`src/rtl/sbox_ctrl_pkg.sv`:
```
// Shared definitions for the masked S-box issue controller.
// Holds default geometry, requester source encoding and the issue FSM states.
// No ports; imported by sbox_track_sr and sbox_issue_ctrl.
package sbox_ctrl_pkg;

  localparam int PIPE_LAT_DEF = 5;
  localparam int SHARES_DEF   = 2;
  localparam int TAG_W_DEF    = 5;

  localparam logic SRC_A = 1'b0;
  localparam logic SRC_B = 1'b1;

  typedef enum logic [1:0] {
    ST_RUN   = 2'd0,
    ST_DRAIN = 2'd1,
    ST_DONE  = 2'd2
  } issue_state_t;

endpackage

```
`src/rtl/sbox_track_sr.sv`:
```
// In-flight tracker: PIPE_LAT entries of {valid, src, tag} that move in lock-step with the S-box.
// Ports: clk, clr (sync clear), en (shift), head_* (entry loaded at the input stage),
//        tail_* (entry leaving the output stage), busy (any valid), busy_nxt (any valid after this edge).
module sbox_track_sr
  import sbox_ctrl_pkg::*;
#(
  parameter int PIPE_LAT = PIPE_LAT_DEF,
  parameter int TAG_W    = TAG_W_DEF
) (
  input  logic             clk,
  input  logic             clr,
  input  logic             en,
  input  logic             head_vld,
  input  logic             head_src,
  input  logic [TAG_W-1:0] head_tag,
  output logic             tail_vld,
  output logic             tail_src,
  output logic [TAG_W-1:0] tail_tag,
  output logic             busy,
  output logic             busy_nxt
);

  logic [PIPE_LAT-1:0] vld;
  logic [PIPE_LAT-1:0] vld_nxt;
  logic [PIPE_LAT-1:0] src;
  logic [TAG_W-1:0]    tag [PIPE_LAT];

  // Next valid vector is exposed so the drain logic can see the pipeline
  // emptying in the same cycle the last byte retires.
  always_comb begin
    vld_nxt = vld;
    if (en) begin
      vld_nxt[0] = head_vld;
      for (int i = 1; i < PIPE_LAT; i++) begin
        vld_nxt[i] = vld[i-1];
      end
    end
    if (clr) begin
      vld_nxt = '0;
    end
  end

  always_ff @(posedge clk) begin
    vld <= vld_nxt;
    if (clr) begin
      src <= '0;
      for (int i = 0; i < PIPE_LAT; i++) begin
        tag[i] <= '0;
      end
    end else if (en) begin
      src[0] <= head_src;
      tag[0] <= head_tag;
      for (int i = 1; i < PIPE_LAT; i++) begin
        src[i] <= src[i-1];
        tag[i] <= tag[i-1];
      end
    end
  end

  assign tail_vld = vld[PIPE_LAT-1];
  assign tail_src = src[PIPE_LAT-1];
  assign tail_tag = tag[PIPE_LAT-1];
  assign busy     = |vld;
  assign busy_nxt = |vld_nxt;

endmodule

```
`src/rtl/sbox_issue_ctrl.sv`:
```
// Issue controller for the shared masked S-box: round-robin A/B arbitration, randomness-gated
// pipeline advance, in-flight tracking and flush/drain sequencing.
// Ports: ClkxCI/RstxSI, requester A/B {Req, data, tag, Ack}, RandValidxSI, FlushxSI,
//        S-box {En, In, Out}, response {Valid, Src, Tag, data}, BusyxSO, FlushDonexSO.
module sbox_issue_ctrl
  import sbox_ctrl_pkg::*;
#(
  parameter int PIPE_LAT = PIPE_LAT_DEF,
  parameter int SHARES   = SHARES_DEF,
  parameter int TAG_W    = TAG_W_DEF
) (
  input  logic                  ClkxCI,
  input  logic                  RstxSI,
  input  logic                  ReqAxSI,
  input  logic [8*SHARES-1:0]   ReqAxDI,
  input  logic [TAG_W-1:0]      ReqATagxDI,
  output logic                  AckAxSO,
  input  logic                  ReqBxSI,
  input  logic [8*SHARES-1:0]   ReqBxDI,
  input  logic [TAG_W-1:0]      ReqBTagxDI,
  output logic                  AckBxSO,
  input  logic                  RandValidxSI,
  input  logic                  FlushxSI,
  output logic                  SboxEnxSO,
  output logic [8*SHARES-1:0]   SboxInxDO,
  input  logic [8*SHARES-1:0]   SboxOutxDI,
  output logic                  RspValidxSO,
  output logic                  RspSrcxSO,
  output logic [TAG_W-1:0]      RspTagxDO,
  output logic [8*SHARES-1:0]   RspxDO,
  output logic                  BusyxSO,
  output logic                  FlushDonexSO
);

  issue_state_t     state;
  logic             prio_b;     // 1: B wins a tie (A was granted last)
  logic             flush_done;
  logic             issue;
  logic             gnt_b;
  logic [TAG_W-1:0] head_tag;
  logic             tail_vld;
  logic             busy;
  logic             busy_nxt;

  // The whole pipeline, tracker included, moves only on fresh randomness.
  assign SboxEnxSO = RandValidxSI;

  // Issue is also suppressed during reset so no byte is acked and then discarded.
  assign gnt_b   = ReqBxSI & (~ReqAxSI | prio_b);
  assign issue   = (state == ST_RUN) & ~FlushxSI & RandValidxSI & ~RstxSI
                 & (ReqAxSI | ReqBxSI);
  assign AckAxSO = issue & ~gnt_b;
  assign AckBxSO = issue &  gnt_b;

  // Zero when idle so a stale share never sits on the S-box input.
  assign SboxInxDO = AckAxSO ? ReqAxDI : (AckBxSO ? ReqBxDI : '0);
  assign head_tag  = AckAxSO ? ReqATagxDI : (AckBxSO ? ReqBTagxDI : '0);

  sbox_track_sr #(
    .PIPE_LAT (PIPE_LAT),
    .TAG_W    (TAG_W)
  ) u_track (
    .clk      (ClkxCI),
    .clr      (RstxSI),
    .en       (RandValidxSI),
    .head_vld (issue),
    .head_src (gnt_b ? SRC_B : SRC_A),
    .head_tag (head_tag),
    .tail_vld (tail_vld),
    .tail_src (RspSrcxSO),
    .tail_tag (RspTagxDO),
    .busy     (busy),
    .busy_nxt (busy_nxt)
  );

  assign RspValidxSO  = tail_vld & RandValidxSI & ~RstxSI;
  assign RspxDO       = SboxOutxDI;
  assign BusyxSO      = busy;
  assign FlushDonexSO = flush_done;

  always_ff @(posedge ClkxCI) begin
    if (RstxSI) begin
      state      <= ST_RUN;
      prio_b     <= 1'b0;
      flush_done <= 1'b0;
    end else begin
      flush_done <= 1'b0;
      if (issue) begin
        prio_b <= ~gnt_b;
      end
      case (state)
        ST_RUN: begin
          if (FlushxSI) state <= ST_DRAIN;
        end
        ST_DRAIN: begin
          // Leave as soon as the last in-flight byte retires this cycle.
          if (!busy_nxt) begin
            state      <= ST_DONE;
            flush_done <= 1'b1;
          end
        end
        ST_DONE: begin
          state <= FlushxSI ? ST_DRAIN : ST_RUN;
        end
        default: state <= ST_RUN;
      endcase
    end
  end

  a_one_ack: assert property (@(posedge ClkxCI) !(AckAxSO && AckBxSO));

  a_req_a_hold: assert property (@(posedge ClkxCI) disable iff (RstxSI)
    (ReqAxSI && !AckAxSO) |=> (ReqAxSI && $stable(ReqAxDI) && $stable(ReqATagxDI)));

  a_req_b_hold: assert property (@(posedge ClkxCI) disable iff (RstxSI)
    (ReqBxSI && !AckBxSO) |=> (ReqBxSI && $stable(ReqBxDI) && $stable(ReqBTagxDI)));

endmodule

```
`config.mk`:
```
export PLATFORM = ihp-sg13g2
export DESIGN_NAME = sbox_issue_ctrl
export DESIGN_NICKNAME = d
export VERILOG_FILES = /design/src/rtl/sbox_ctrl_pkg.sv /design/src/rtl/sbox_track_sr.sv /design/src/rtl/sbox_issue_ctrl.sv
export SDC_FILE = /design/constraint.sdc
export NUM_CORES = 1
export LEC_CHECK = 0
export BUFFER_PORTS_ARGS = -buffer_cell sg13g2_buf_2
export CAP_MARGIN = 30
export CORE_MARGIN = 20
export CORE_UTILIZATION = 40
export CTS_CLUSTER_DIAMETER = 200
export DETAILED_ROUTE_END_ITERATION = 6
export GPL_ROUTABILITY_DRIVEN = 0
export PLACE_DENSITY = 0.7
export SETUP_SLACK_MARGIN = 0.1
export SKIP_LAST_GASP = 1
export SLEW_MARGIN = 10
export SYNTH_ARGS = -nofsm -noshare
export SYNTH_HDL_FRONTEND = slang
export SYNTH_SLANG_ARGS = --single-unit
```
`constraint.sdc`:
```
create_clock -name ClkxCI -period 1.6 [get_ports ClkxCI]
set_input_delay 0.08 -clock ClkxCI [delete_from_list [all_inputs] [get_ports ClkxCI]]
set_output_delay 0.08 -clock ClkxCI [all_outputs]
set_load 0.01 [all_outputs]
```
# Word-level counts from Yosys, hierarchy flattened
# Memories as Yosys holds them, arrays and structs flattened.
# Cells that the tools add are included.
dict set report word_totals {
  reg_bits 14
  n_memories 1
  out_inout_bits 44
  ram_bits 25
}
dict set report op_classes {
  n_mux 22
  bitwise_logic 21
  n_eq_ne 4
  reduce_logical 5
}
# name words width read_ports rd_ports_with_merged_regs wr line_no
set memory_table {}
lappend memory_table {u_track.tag 5 5 5 0 5 sbox_track_sr.sv:26} ;# logic [TAG_W-1:0] tag [PIPE_LAT];
# op n
set op_table {}
lappend op_table {{5-bit 2-to-1 mux} 9}
lappend op_table {{16-bit 2-to-1 mux} 2}
lappend op_table {{5-bit OR reduction} 2}
lappend op_table {{1-bit AND} 9}
lappend op_table {{1-bit 2-to-1 mux} 8}
lappend op_table {{1-bit bitwise OR} 7}
lappend op_table {{2-bit one-hot mux with 3 select lines} 1}
lappend op_table {{1-bit NOT} 5}
lappend op_table {{2-bit 2-to-1 mux} 2}
lappend op_table {{2-bit inequality test, second input constant} 2}
lappend op_table {{2-bit by 1-bit == test with 1-bit output, second input constant} 1}
lappend op_table {{2-bit == test, second input constant} 1}
lappend op_table {{2-bit logical NOT} 1}
lappend op_table {{2-bit AND reduction} 1}
lappend op_table {{2-bit OR reduction} 1}

# Longest topological paths before layout
# Gate-level depths: netlist of run 1.
dict set report logic_depth {
  ltp_word 10
  ltp_mapped 6
  ltp_nobuf 3
}

# Cells and area by module
# From an unflattened synthesis of run 1, not the netlist that was laid out.
dict set report hier_totals {
  hier_cells 278
  hier_area_um2 4158.6
}
# mod n_inst area_each_um2 cells_per_inst
set by_module_without_submodules {}
lappend by_module_without_submodules {sbox_track_sr 1 2817.8 159}
lappend by_module_without_submodules {sbox_issue_ctrl 1 1340.8 119}

# Worst setup path before layout of run 1
# OpenSTA, ideal clock, no wires.
dict set report synth_path {
  path_kind {register to register}
  start {register state[0]}
  end {memory u_track.tag[0][4] (netlist name)}
  path_buffers 2
  stages_incl_launch_ff 6
  slack_ns 0.858
  period_less_slack_ns 0.742
  arrival_time_ns 0.614
  t_required_ns 1.472
  setup_time_ns 0.128
  path_cell_list {dfrbpq_1 -> nor3_1 -> nand3_1 -> buf_4 -> buf_4 -> a22oi_1}
}
# element line_no
set synth_lines {}
lappend synth_lines {{start, declared} sbox_issue_ctrl.sv:35} ;# issue_state_t state;
lappend synth_lines {{start signal, assigned} sbox_issue_ctrl.sv:103} ;# state <= FlushxSI ? ST_DRAIN : ST_RUN;
lappend synth_lines {{end, declared} sbox_track_sr.sv:26}

# Final worst setup path of run 1
dict set report layout_path {
  start {register state[0]}
  end {output port SboxInxDO[12]}
}
dict set report layout_between {
  elab_chain_cells 8
}
# element line_no
set layout_lines {}
lappend layout_lines {{2-bit logical NOT (*)} sbox_issue_ctrl.sv:50} ;# assign issue = (state == ST_RUN) & ~FlushxSI & RandValidxSI & ~RstxSI
lappend layout_lines {{1-bit AND (*) (3 in series)} sbox_issue_ctrl.sv:50}
lappend layout_lines {{1-bit AND (*)} sbox_issue_ctrl.sv:51} ;# & (ReqAxSI | ReqBxSI);
lappend layout_lines {{1-bit AND} sbox_issue_ctrl.sv:53} ;# assign AckBxSO = issue & gnt_b;
lappend layout_lines {{16-bit 2-to-1 mux} sbox_issue_ctrl.sv:56} ;# assign SboxInxDO = AckAxSO ? ReqAxDI : (AckBxSO ? ReqBxDI : '0);
lappend layout_lines {{16-bit 2-to-1 mux (*)} sbox_issue_ctrl.sv:56}
lappend layout_lines {{end, declared} sbox_issue_ctrl.sv:25} ;# output logic [8*SHARES-1:0] SboxInxDO,
# Mark *: on every way between the ends. The rest lies on a longest branch, timed or not.

==> impl_metrics.py, run 1 <==
metrics = {
    "run": {
        "cap_viol_max_count": 0,
    },
    "routing": {
        "routed_wl_um": 7950,
        "num_vias": 2022,
        "drt-pass1-iter-count": 4,
        "ant_nets": 0,
        "drc": 0,
        "routedWlPerCell_um": 20.8,
        "drtIter0Drc": 101,
        "routed_via_density": 5.29,
    },
    "timing": {
        "relSlewSlack": 0.896,
        "skew_ns": 0.00330,
        "setup-tns-final_ns": 0,
        "finalSetupViolations": 0,
        "layout_setup_ws_ns": 0.248,
        "worst_slew_pin_slew_ns": 0.261,
        "fanout_violations": 0,
        "final_max_slew_viol_count": 0,
        "whs_ns": 0.0177,
        "min_period_ns": 1.35,
        "hold_violations": 0,
        "period_share": 0.845,
        "max_freq_mhz": 740,
        "rsz0062_at_grt": "no",
    },
    "critical_path": {
        "path_max_fanout": 8,
        "cp-start-kind": "flop",
        "crit_top_cell": "buf_1",
        "r2r_start": "state[0]$_SDFFE_PP0P_",
        "crit_type": "flop to output pin",
        "cp_cell_sequence": "nor3_1, nand3_1, buf_1, buf_1, a21oi_1, buf_2",
        "required_ns": 1.52,
        "worstSetupEndpointType": "output pin",
        "crit_slowest_cell": "nand3_1",
        "startpoint": "state[0]$_SDFFE_PP0P_",
        "slowest_delay_ns": 0.20,
        "arrival_ns": 1.27,
    },
    "grt": {
        "antenna_found_initial": 0,
        "gr-total-overflow": 0,
        "grt_use_total": 0.0570,
        "grt_max_degree": 9,
        "top_usage_layer": "Metal2",
        "grt_pass1_vias": 2106,
        "grt_util_metal2": 0.125,
        "grt_use_metal3": 0.104,
        "grt_pass1_wl_um": 12400,
        "grtUsagemetal4": 0.00119,
    },
    "die": {
        "core_mm2": 0.00943,
        "num_rows": 25,
        "dieArea_mm2": 0.0196,
        "tap_cells": 0,
        "fp.dieH_um": 140,
        "start_util": 0.425,
        "io_pins": 108,
        "die_w_um": 140,
    },
    "pwr": {
        "p_leak_nw": 302,
        "finalPower_w": 0.00195,
        "pwr_density_cell_mw_per_mm2": 395,
        "ir_drop_v": 0.00299,
    },
    "layout": {
        "syn2layout_area_growth_pct": 22.7,
        "layout_common_cells": "buf_2 (75), a21oi_1 (45), dfrbpq_1 (39), tiehi (39), nand2_1 (36)",
        "drive_gt1_frac": 0.225,
        "multiInputGateArea_mm2": 0.00168,
        "utilization": 0.522,
        "fillers": 558,
        "seq_area_mm2": 0.00191,
        "final_common_cell": "buf_2",
        "layout.nets": 447,
        "antenna_cells": 0,
    },
    "cts": {
        "post-cts-setup-buffer-count": 0,
        "clk_pin_slew_ns": 0.04,
        "cts_buffer_depth": 2,
        "clk_latency_ns": 0.22,
        "root_buffer": "buf_4",
        "cts_sinks": 39,
        "cts_inserted_buffers": 9,
        "htree_levels": 3,
        "cts_resized": 0,
        "cts_tree": "built",
        "cts_hold_buf": 0,
    },
    "hold_path": {
        "hold_path_startpoint": "RstxSI",
        "hold_path.class": "input pin to flop",
    },
    "logic_synthesis": {
        "synth-warning-count": 1,
        "seq_area_frac_synth": 0.476,
        "synth_cell_types": 24,
        "ys_seq_elements": 39,
        "avgSynthCellArea_um2": 14.7,
        "syn_inst": 272,
        "syn_area_mm2": 0.00401,
    },
    "place": {
        "port_buffers": 75,
        "place_ws_ns": 0.409,
        "detailed_place_hpwl_um": 6520,
    },
    "status": {
        "status": "finished, final reports clean",
    },
}
worst paths after layout:
kind,slack (ns),endpoint,cells past startpoint
hold / removal,0.02,u_track.src[1]$_SDFFE_PP0P_,2
setup / recovery,0.25,SboxInxDO[12],6
hold reg to reg,0.29,u_track.tag[0][20]$_SDFFCE_PN0P_,2
setup reg to reg,0.53,u_track.tag[0][1]$_SDFFCE_PN0P_,5
registers in the layout (all words and copies together), names as in the netlist:
register and count:
state 2, u_track.src 5, u_track.vld 5, prio_b 1, FlushDonexSO 1, u_track.tag 25
per-layer routing:
metal   wire (um)  up-vias
Metal5          0        -
Metal4        111        0
Metal3       4180       35
Metal2       3660      876
Metal1          -     1111
report_power, final:
| part | switching, W | internal (W) |
|---|---|---|
| Combinational | 0.000102 | 0.0000863 |
| Sequential | 0.00000619 | 0.00134 |
| Clock | 0.000206 | 0.000208 |
| Total | 0.000315 | 0.00163 |
per-stage QoR:
step	instance area, um2	cells
after floorplan	4290	310
after CTS	4920	382
after global routing	4920	382
after global placement	4790	372
after detailed placement	4790	372
final	4920	382
synthesized netlist by cell type (all sizes together):
master | n | share of area
a21oi | 45 | 0.10
nand2b | 30 | 0.068
a221oi | 1 | 0.0036
tiehi | 1 | 0.0018
a22oi | 11 | 0.030
inv | 2 | 0.0027
mux2 | 1 | 0.0045
o21ai | 21 | 0.047
nand2 | 36 | 0.065
and4 | 2 | 0.0072
dfrbpq | 39 | 0.48
or2 | 1 | 0.0023
nor2b | 5 | 0.012
or3 | 2 | 0.0063
buf | 44 | 0.10
and2 | 7 | 0.016
nand3 | 18 | 0.041
nor2 | 4 | 0.0072
nor3 | 2 | 0.0063
layout make-up:
cell class              count  area share
clock buffers               9      0.0265
tie cells                  39      0.0575
multi-input cells         186       0.341
clock inverters             1     0.00111
inverters                   2     0.00221
repair buffers            106       0.184
flip-flops and latches     39       0.388
cell families after synthesis:
group	after synthesis	synth area share
AND/OR/NAND/NOR	107	0.231
AO/OA/AOI/OAI	78	0.183
buffers and inverters	46	0.104
flip-flops	39	0.476
multiplexers	1	0.00452
other	1	0.00181
worst max-delay path: cells and delay by family, from the launching register on:
kind            cells  cell delay (ns)
compound gates      1             0.10
buf+inv             3             0.43
flops               1             0.19
simple gates        2             0.32
Note: power is estimated with default switching activity, not from simulation.
==> inputs of run 2 (changes only) <==
==> constraint.sdc (replaced) <==
create_clock -name ClkxCI -period 1.35 [get_ports ClkxCI]
set_input_delay 0.0675 -clock ClkxCI [delete_from_list [all_inputs] [get_ports ClkxCI]]
set_output_delay 0.0675 -clock ClkxCI [all_outputs]
set_load 0.01 [all_outputs]
==> impl_metrics.py, run 2 (synthesis gave the netlist of run 1 again) <==
metrics = {
    "hold_path": {
        "hold_path.class": "input pin to flop",
        "worstHoldPathCells": 2,
        "hold_path_startpoint": "RstxSI",
    },
    "timing": {
        "min_period_ns": 1.14,
        "final_max_slew_viol_count": 0,
        "worst_slew_pin_slew_ns": 0.201,
        "hold_violations": 0,
        "rsz0062_at_grt": "no",
        "finalSetupViolations": 0,
        "relSlewSlack": 0.920,
        "fanout_violations": 0,
        "setup-tns-final_ns": 0,
        "skew_ns": 0.00332,
        "period_share": 0.845,
        "max_freq_mhz": 876,
    },
    "grt": {
        "grt_max_degree": 9,
        "grt_pass1_wl_um": 12300,
        "grt_pass1_vias": 2095,
        "gr-total-overflow": 0,
        "grt_use_total": 0.0569,
        "antenna_found_initial": 0,
    },
    "status": {
        "status": "finished, final reports clean",
    },
    "critical_path": {
        "r2r_start": "state[0]$_SDFFE_PP0P_",
        "crit_end": "SboxInxDO[9]",
        "cp_cell_sequence": "nand2b_1, buf_1, nand3_1, a21oi_1, buf_2",
        "r2r_end": "u_track.tag[0][3]$_SDFFCE_PN0P_",
        "crit_slowest_cell": "dfrbpq_1",
        "crit_type": "flop to output pin",
        "path_max_fanout": 8,
        "cp-start-kind": "flop",
        "slowest_delay_ns": 0.20,
        "arrival_ns": 1.07,
        "startpoint": "prio_b$_SDFFE_PP0P_",
        "regToRegSetupSlack_ns": 0.43,
        "worstSetupEndpointType": "output pin",
        "reg2regPathDepth": 6,
        "required_ns": 1.28,
    },
    "routing": {
        "routed_wl_um": 7920,
        "drc": 0,
        "drtIter0Drc": 91,
        "drt-pass1-iter-count": 4,
        "routed_via_density": 5.24,
        "ant_nets": 0,
        "routedWlPerCell_um": 20.6,
        "num_vias": 2011,
    },
    "cts": {
        "htree_levels": 3,
        "cts_sinks": 39,
        "clk_pin_slew_ns": 0.04,
        "cts_tree": "built",
        "cts_hold_buf": 0,
        "cts_buffer_depth": 2,
        "cts_inserted_buffers": 9,
        "root_buffer": "buf_4",
        "clk_latency_ns": 0.23,
    },
    "place": {
        "port_buffers": 75,
        "detailed_place_hpwl_um": 6340,
    },
    "die": {
        "start_util": 0.425,
        "dieArea_mm2": 0.0196,
        "die_w_um": 140,
        "num_rows": 25,
        "core_mm2": 0.00943,
        "fp.dieH_um": 140,
        "io_pins": 108,
        "tap_cells": 0,
    },
    "layout": {
        "layout.nets": 449,
        "final_common_cell": "buf_2",
        "drive_gt1_frac": 0.234,
        "largest_register": "u_track.tag",
        "antenna_cells": 0,
        "largest_reg_flops": 25,
        "layout_common_cells": "buf_2 (77), a21oi_1 (45), dfrbpq_1 (39), tiehi (39), nand2_1 (36)",
        "reg.largest.list": "u_track.tag x25, u_track.src x5, u_track.vld x5",
        "syn2layout_area_growth_pct": 23.5,
        "utilization": 0.525,
    },
    "pwr": {
        "pwr_density_cell_mw_per_mm2": 467,
        "p_leak_nw": 299,
        "ir_drop_v": 0.00357,
    },
    "run": {
        "cap_viol_max_count": 0,
    },
}
==> run 2: changes by cell type in the layout (fill, tap and decap cells not counted) <==
cell / delta
buf_2: +2
buf_1: -1
buf_4: +1
nor2b_1: -1
nor2b_2: +1
==> run 2: how the worst min path moves through the flow <==
stage / end / slack [ns]
after floorplan: u_track.tag[0][0]$_SDFFCE_PN0P_ / 0.18
after global placement: RspxDO[14] / 0.14
after detailed placement: RspxDO[14] / 0.14
after CTS: u_track.vld[4]$_DFF_P_ / 0.003
after global routing: u_track.vld[4]$_DFF_P_ / 0.004
final: u_track.vld[4]$_DFF_P_ / 0.01
==> run 2: metrics by stage <==
stage	total power [W]	area [um2]	hold WS, ns	std cells	setup slack [ns]
after floorplan	0.00177	4290	0.177	310	0.608
after global placement	0.00183	4770	0.135	370	0.353
after detailed placement	0.00183	4770	0.135	370	0.307
after CTS	0.00233	4920	0.00340	381	0.129
after global routing	0.00241	4950	0.00360	384	0.106
final	0.00231	4950	0.0141	384	0.209
==> run 2: layout make-up <==
type	count	area, um2
Timing Repair Buffer	108	931
Clock buffer	9	131
Fill cell	571	4480
Sequential cell	39	1910
Multi-Input combinational cell	186	1680
Clock inverter	1	5.44
Inverter	2	10.9
Tie cell	39	283
==> run 2: repair_timing <==
item                       CTS  global route
setup buffers                1             3
pin swaps                    1             1
gates resized for setup      1             4
setup endpoints to repair   14            14
==> run 2: where the power goes <==
group          switching [W]  internal, W  total [W]
sequential        0.00000767      0.00158    0.00159
clock               0.000249     0.000246   0.000496
combinational       0.000121     0.000104   0.000225
==> run 2: routing by layer <==
metal / vias up / GRT usage / wire [um]
Metal1: 1114 / - / -
Metal2: 873 / 0.126 / 3700
Metal3: 24 / 0.103 / 4140
Metal4: 0 / 0.00119 / 76
Metal5: - / 0 / 0
==> run 2: critical path, delay by kind of cell (launching register included) <==
| family | cells | cell delay [ns] |
|---|---|---|
| buf+inv | 2 | 0.29 |
| simple gates | 2 | 0.27 |
| flops | 1 | 0.20 |
| compound gates | 1 | 0.09 |
==> inputs of run 3 (changes only) <==
--- a/config.mk
+++ b/config.mk
@@ -5,6 +5,7 @@
 export SDC_FILE = /design/constraint.sdc
 export NUM_CORES = 1
 export LEC_CHECK = 0
+export ABC_AREA = 1
 export BUFFER_PORTS_ARGS = -buffer_cell sg13g2_buf_2
 export CAP_MARGIN = 30
 export CORE_MARGIN = 20
@@ -12,7 +13,7 @@
 export CTS_CLUSTER_DIAMETER = 200
 export DETAILED_ROUTE_END_ITERATION = 6
 export GPL_ROUTABILITY_DRIVEN = 0
-export PLACE_DENSITY = 0.7
+export PLACE_DENSITY = 0.71
 export SETUP_SLACK_MARGIN = 0.1
 export SKIP_LAST_GASP = 1
 export SLEW_MARGIN = 10
==> constraint.sdc (replaced) <==
create_clock -name ClkxCI -period 1.1 [get_ports ClkxCI]
set_input_delay 0.055 -clock ClkxCI [delete_from_list [all_inputs] [get_ports ClkxCI]]
set_output_delay 0.055 -clock ClkxCI [all_outputs]
set_load 0.01 [all_outputs]
==> impl_metrics.py, run 3 <==
metrics = {
    "routing": {
        "wl_metal2_um": 4260,
        "drc": 0,
        "metal4_length_um": 112,
        "wl_metal3_um": 3780,
        "routed_via_density": 4.77,
        "drtIter0Drc": 61,
        "drt-pass1-iter-count": 4,
        "ant_nets": 0,
        "routedWlPerCell_um": 22.0,
        "routed_wl_um": 8160,
        "num_vias": 1768,
    },
    "timing": {
        "relSlewSlack": 0.911,
        "rsz0062_at_grt": "yes",
        "final_max_slew_viol_count": 0,
        "hold_violations": 0,
        "min_period_ns": 1.18,
        "layout_setup_ws_ns": -0.0794,
        "max_freq_mhz": 848,
        "skew_ns": 0.00479,
        "worst_slew_pin_slew_ns": 0.222,
        "fanout_violations": 0,
        "period_share": 1.07,
        "finalSetupViolations": 17,
        "setup-tns-final_ns": -1.04,
        "whs_ns": 0.0159,
    },
    "layout": {
        "layout.nets": 436,
        "drive_gt1_frac": 0.318,
        "layout_common_cells": "buf_2 (74), o21ai_1 (41), tiehi (39)",
        "largest_register": "u_track.tag",
        "reg.largest.list": "u_track.tag x25, u_track.src x5, u_track.vld x5",
        "syn2layout_area_growth_pct": 34.8,
        "fin_cells": 371,
        "final_common_cell": "buf_2",
        "largest_reg_flops": 25,
        "antenna_cells": 0,
    },
    "logic_synthesis": {
        "synth_largest_area_cell": "dfrbpq_1",
        "seq_area_frac_synth": 0.535,
        "avgSynthCellArea_um2": 14.3,
        "synthFlopType": "dfrbpq_1",
        "synth_cell_types": 18,
        "ys_seq_elements": 39,
        "syn_inst": 250,
        "synth_area_leaders": "dfrbpq_1 (54%), nand2_1 (11%), o21ai_1 (10%), buf_1 (5.9%), nand3_1 (5.8%)",
        "yosys-top-cells-count": "nand2_1 (54), o21ai_1 (41), dfrbpq_1 (39)",
        "yosysTopAreaCellShare": 0.535,
        "syn_area_mm2": 0.00357,
        "yosysMostFrequentCell": "nand2_1",
        "synth-warning-count": 1,
    },
    "critical_path": {
        "path_max_fanout": 8,
        "r2r_start": "state[0]$_SDFFE_PP0P_",
        "arrival_ns": 1.12,
        "worstSetupEndpointType": "output pin",
        "cp-start-kind": "flop",
        "startpoint": "state[0]$_SDFFE_PP0P_",
        "reg2regPathDepth": 9,
        "required_ns": 1.04,
        "crit_type": "flop to output pin",
    },
    "cts": {
        "htree_levels": 3,
        "cts_tree": "built",
        "cts_buffer_depth": 2,
        "clk_latency_ns": 0.23,
        "cts_sinks": 39,
        "cts_inserted_buffers": 9,
        "root_buffer": "buf_4",
        "clk_pin_slew_ns": 0.04,
    },
    "grt": {
        "gr-total-overflow": 0,
        "grt_pass1_vias": 1772,
        "grt_pass1_wl_um": 11900,
        "top_usage_layer": "Metal2",
        "grt_use_metal3": 0.104,
        "grtUsagemetal4": 0,
        "antenna_found_initial": 0,
        "grt_use_total": 0.0629,
        "grt_max_degree": 9,
        "grt_util_metal2": 0.153,
    },
    "hold_path": {
        "hold_path.class": "input pin to flop",
        "hold_path_startpoint": "ReqATagxDI[4]",
        "worstHoldPathCells": 3,
    },
    "pwr": {
        "p_clk_frac": 0.219,
        "swShare": 0.156,
        "ir_drop_v": 0.00374,
        "p_seq_frac": 0.703,
        "p_leak_nw": 262,
        "pwr_density_cell_mw_per_mm2": 578,
        "power.switching_w": 0.000432,
        "p_int_w": 0.00235,
        "share_comb_of_total_power": 0.078,
    },
    "place": {
        "port_buffers": 75,
        "place_inst": 349,
        "detailed_place_hpwl_um": 6600,
        "place_ws_ns": 0.0447,
    },
    "die": {
        "tap_cells": 0,
        "dieArea_mm2": 0.0181,
        "io_pins": 108,
        "core_mm2": 0.00853,
        "die_w_um": 134,
        "fp.dieH_um": 134,
        "start_util": 0.418,
        "num_rows": 24,
    },
    "run": {
        "cap_viol_max_count": 0,
    },
    "status": {
        "status": "finished, violations left",
        "violations": "setup timing",
    },
}
-- run 3: cell types whose count changed after synthesis, moves of 6 or more --
cell	delta
nand2b_1	-30
inv_1	+34
nand2_1	+18
and2_1	-6
a22oi_1	-11
buf_4	-6
o21ai_1	+20
a21oi_1	-42
-- run 3: worst paths after layout --
kind / end / slack [ns]
setup / recovery: SboxInxDO[11] / -0.08
hold / removal: u_track.tag[0][4]$_SDFFCE_PN0P_ / 0.02
setup reg to reg: u_track.tag[0][0]$_SDFFCE_PN0P_ / 0.13
hold reg to reg: u_track.tag[0][23]$_SDFFCE_PN0P_ / 0.29
-- run 3: kinds of logic after synthesis --
logic type,share of synthesized area
buffers and inverters,0.138
flip-flops,0.535
AO/OA/AOI/OAI,0.112
AND/OR/NAND/NOR,0.213
other,0.00203
-- run 3: timing repair --
| action | CTS | global route |
|---|---|---|
| hold buffers | 0 | 2 |
| endpoints found under the hold margin | 0 | 2 |
| pin swaps | 3 | 3 |
| resized for setup | 21 | 10 |
| setup buffers | 6 | 4 |
| endpoints found under the setup margin | 23 | 23 |
-- run 3: metrics by stage --
stage | utilization | cell area [um2] | total power (W)
after floorplan | - | 3840 | 0.00208
after global placement | 0.515 | 4390 | 0.00215
after detailed placement | 0.515 | 4390 | 0.00216
after CTS | 0.546 | 4660 | 0.00279
after global routing | 0.564 | 4810 | 0.00288
final | 0.564 | 4810 | 0.00278
-- run 3: worst max-delay path, cell delays in order, from the launching register on --
cell	delay, ns
dfrbpq_2	0.19
nor3_2	0.10
and2_1	0.12
inv_2	0.04
nor2_2	0.08
inv_4	0.06
buf_4	0.10
o21ai_1	0.10
buf_2	0.11
-- run 3: area by class of cell --
| cell class | instances | area [um2] |
|---|---|---|
| Inverter | 39 | 225 |
| Clock inverter | 1 | 5.44 |
| Clock buffer | 9 | 131 |
| Sequential cell | 39 | 1910 |
| Timing Repair Buffer | 105 | 1020 |
| Fill cell | 473 | 3720 |
| Tie cell | 39 | 283 |
| Multi-Input combinational cell | 139 | 1230 |
-- run 3: routing by layer --
metal / vias up / share of wire
Metal1: 1000 / -
Metal2: 742 / 0.52
Metal3: 26 / 0.46
Metal4: 0 / 0.014
Metal5: - / 0
-- run 3: power groups by stage --
stage	logic, W	registers, W	clock network (W)
floorplan	0.000107	0.00197	0
global placement	0.000178	0.00197	0
detailed placement	0.000183	0.00198	0
CTS	0.000196	0.00195	0.000642
global route	0.000237	0.00195	0.000693
finish	0.000216	0.00195	0.000610
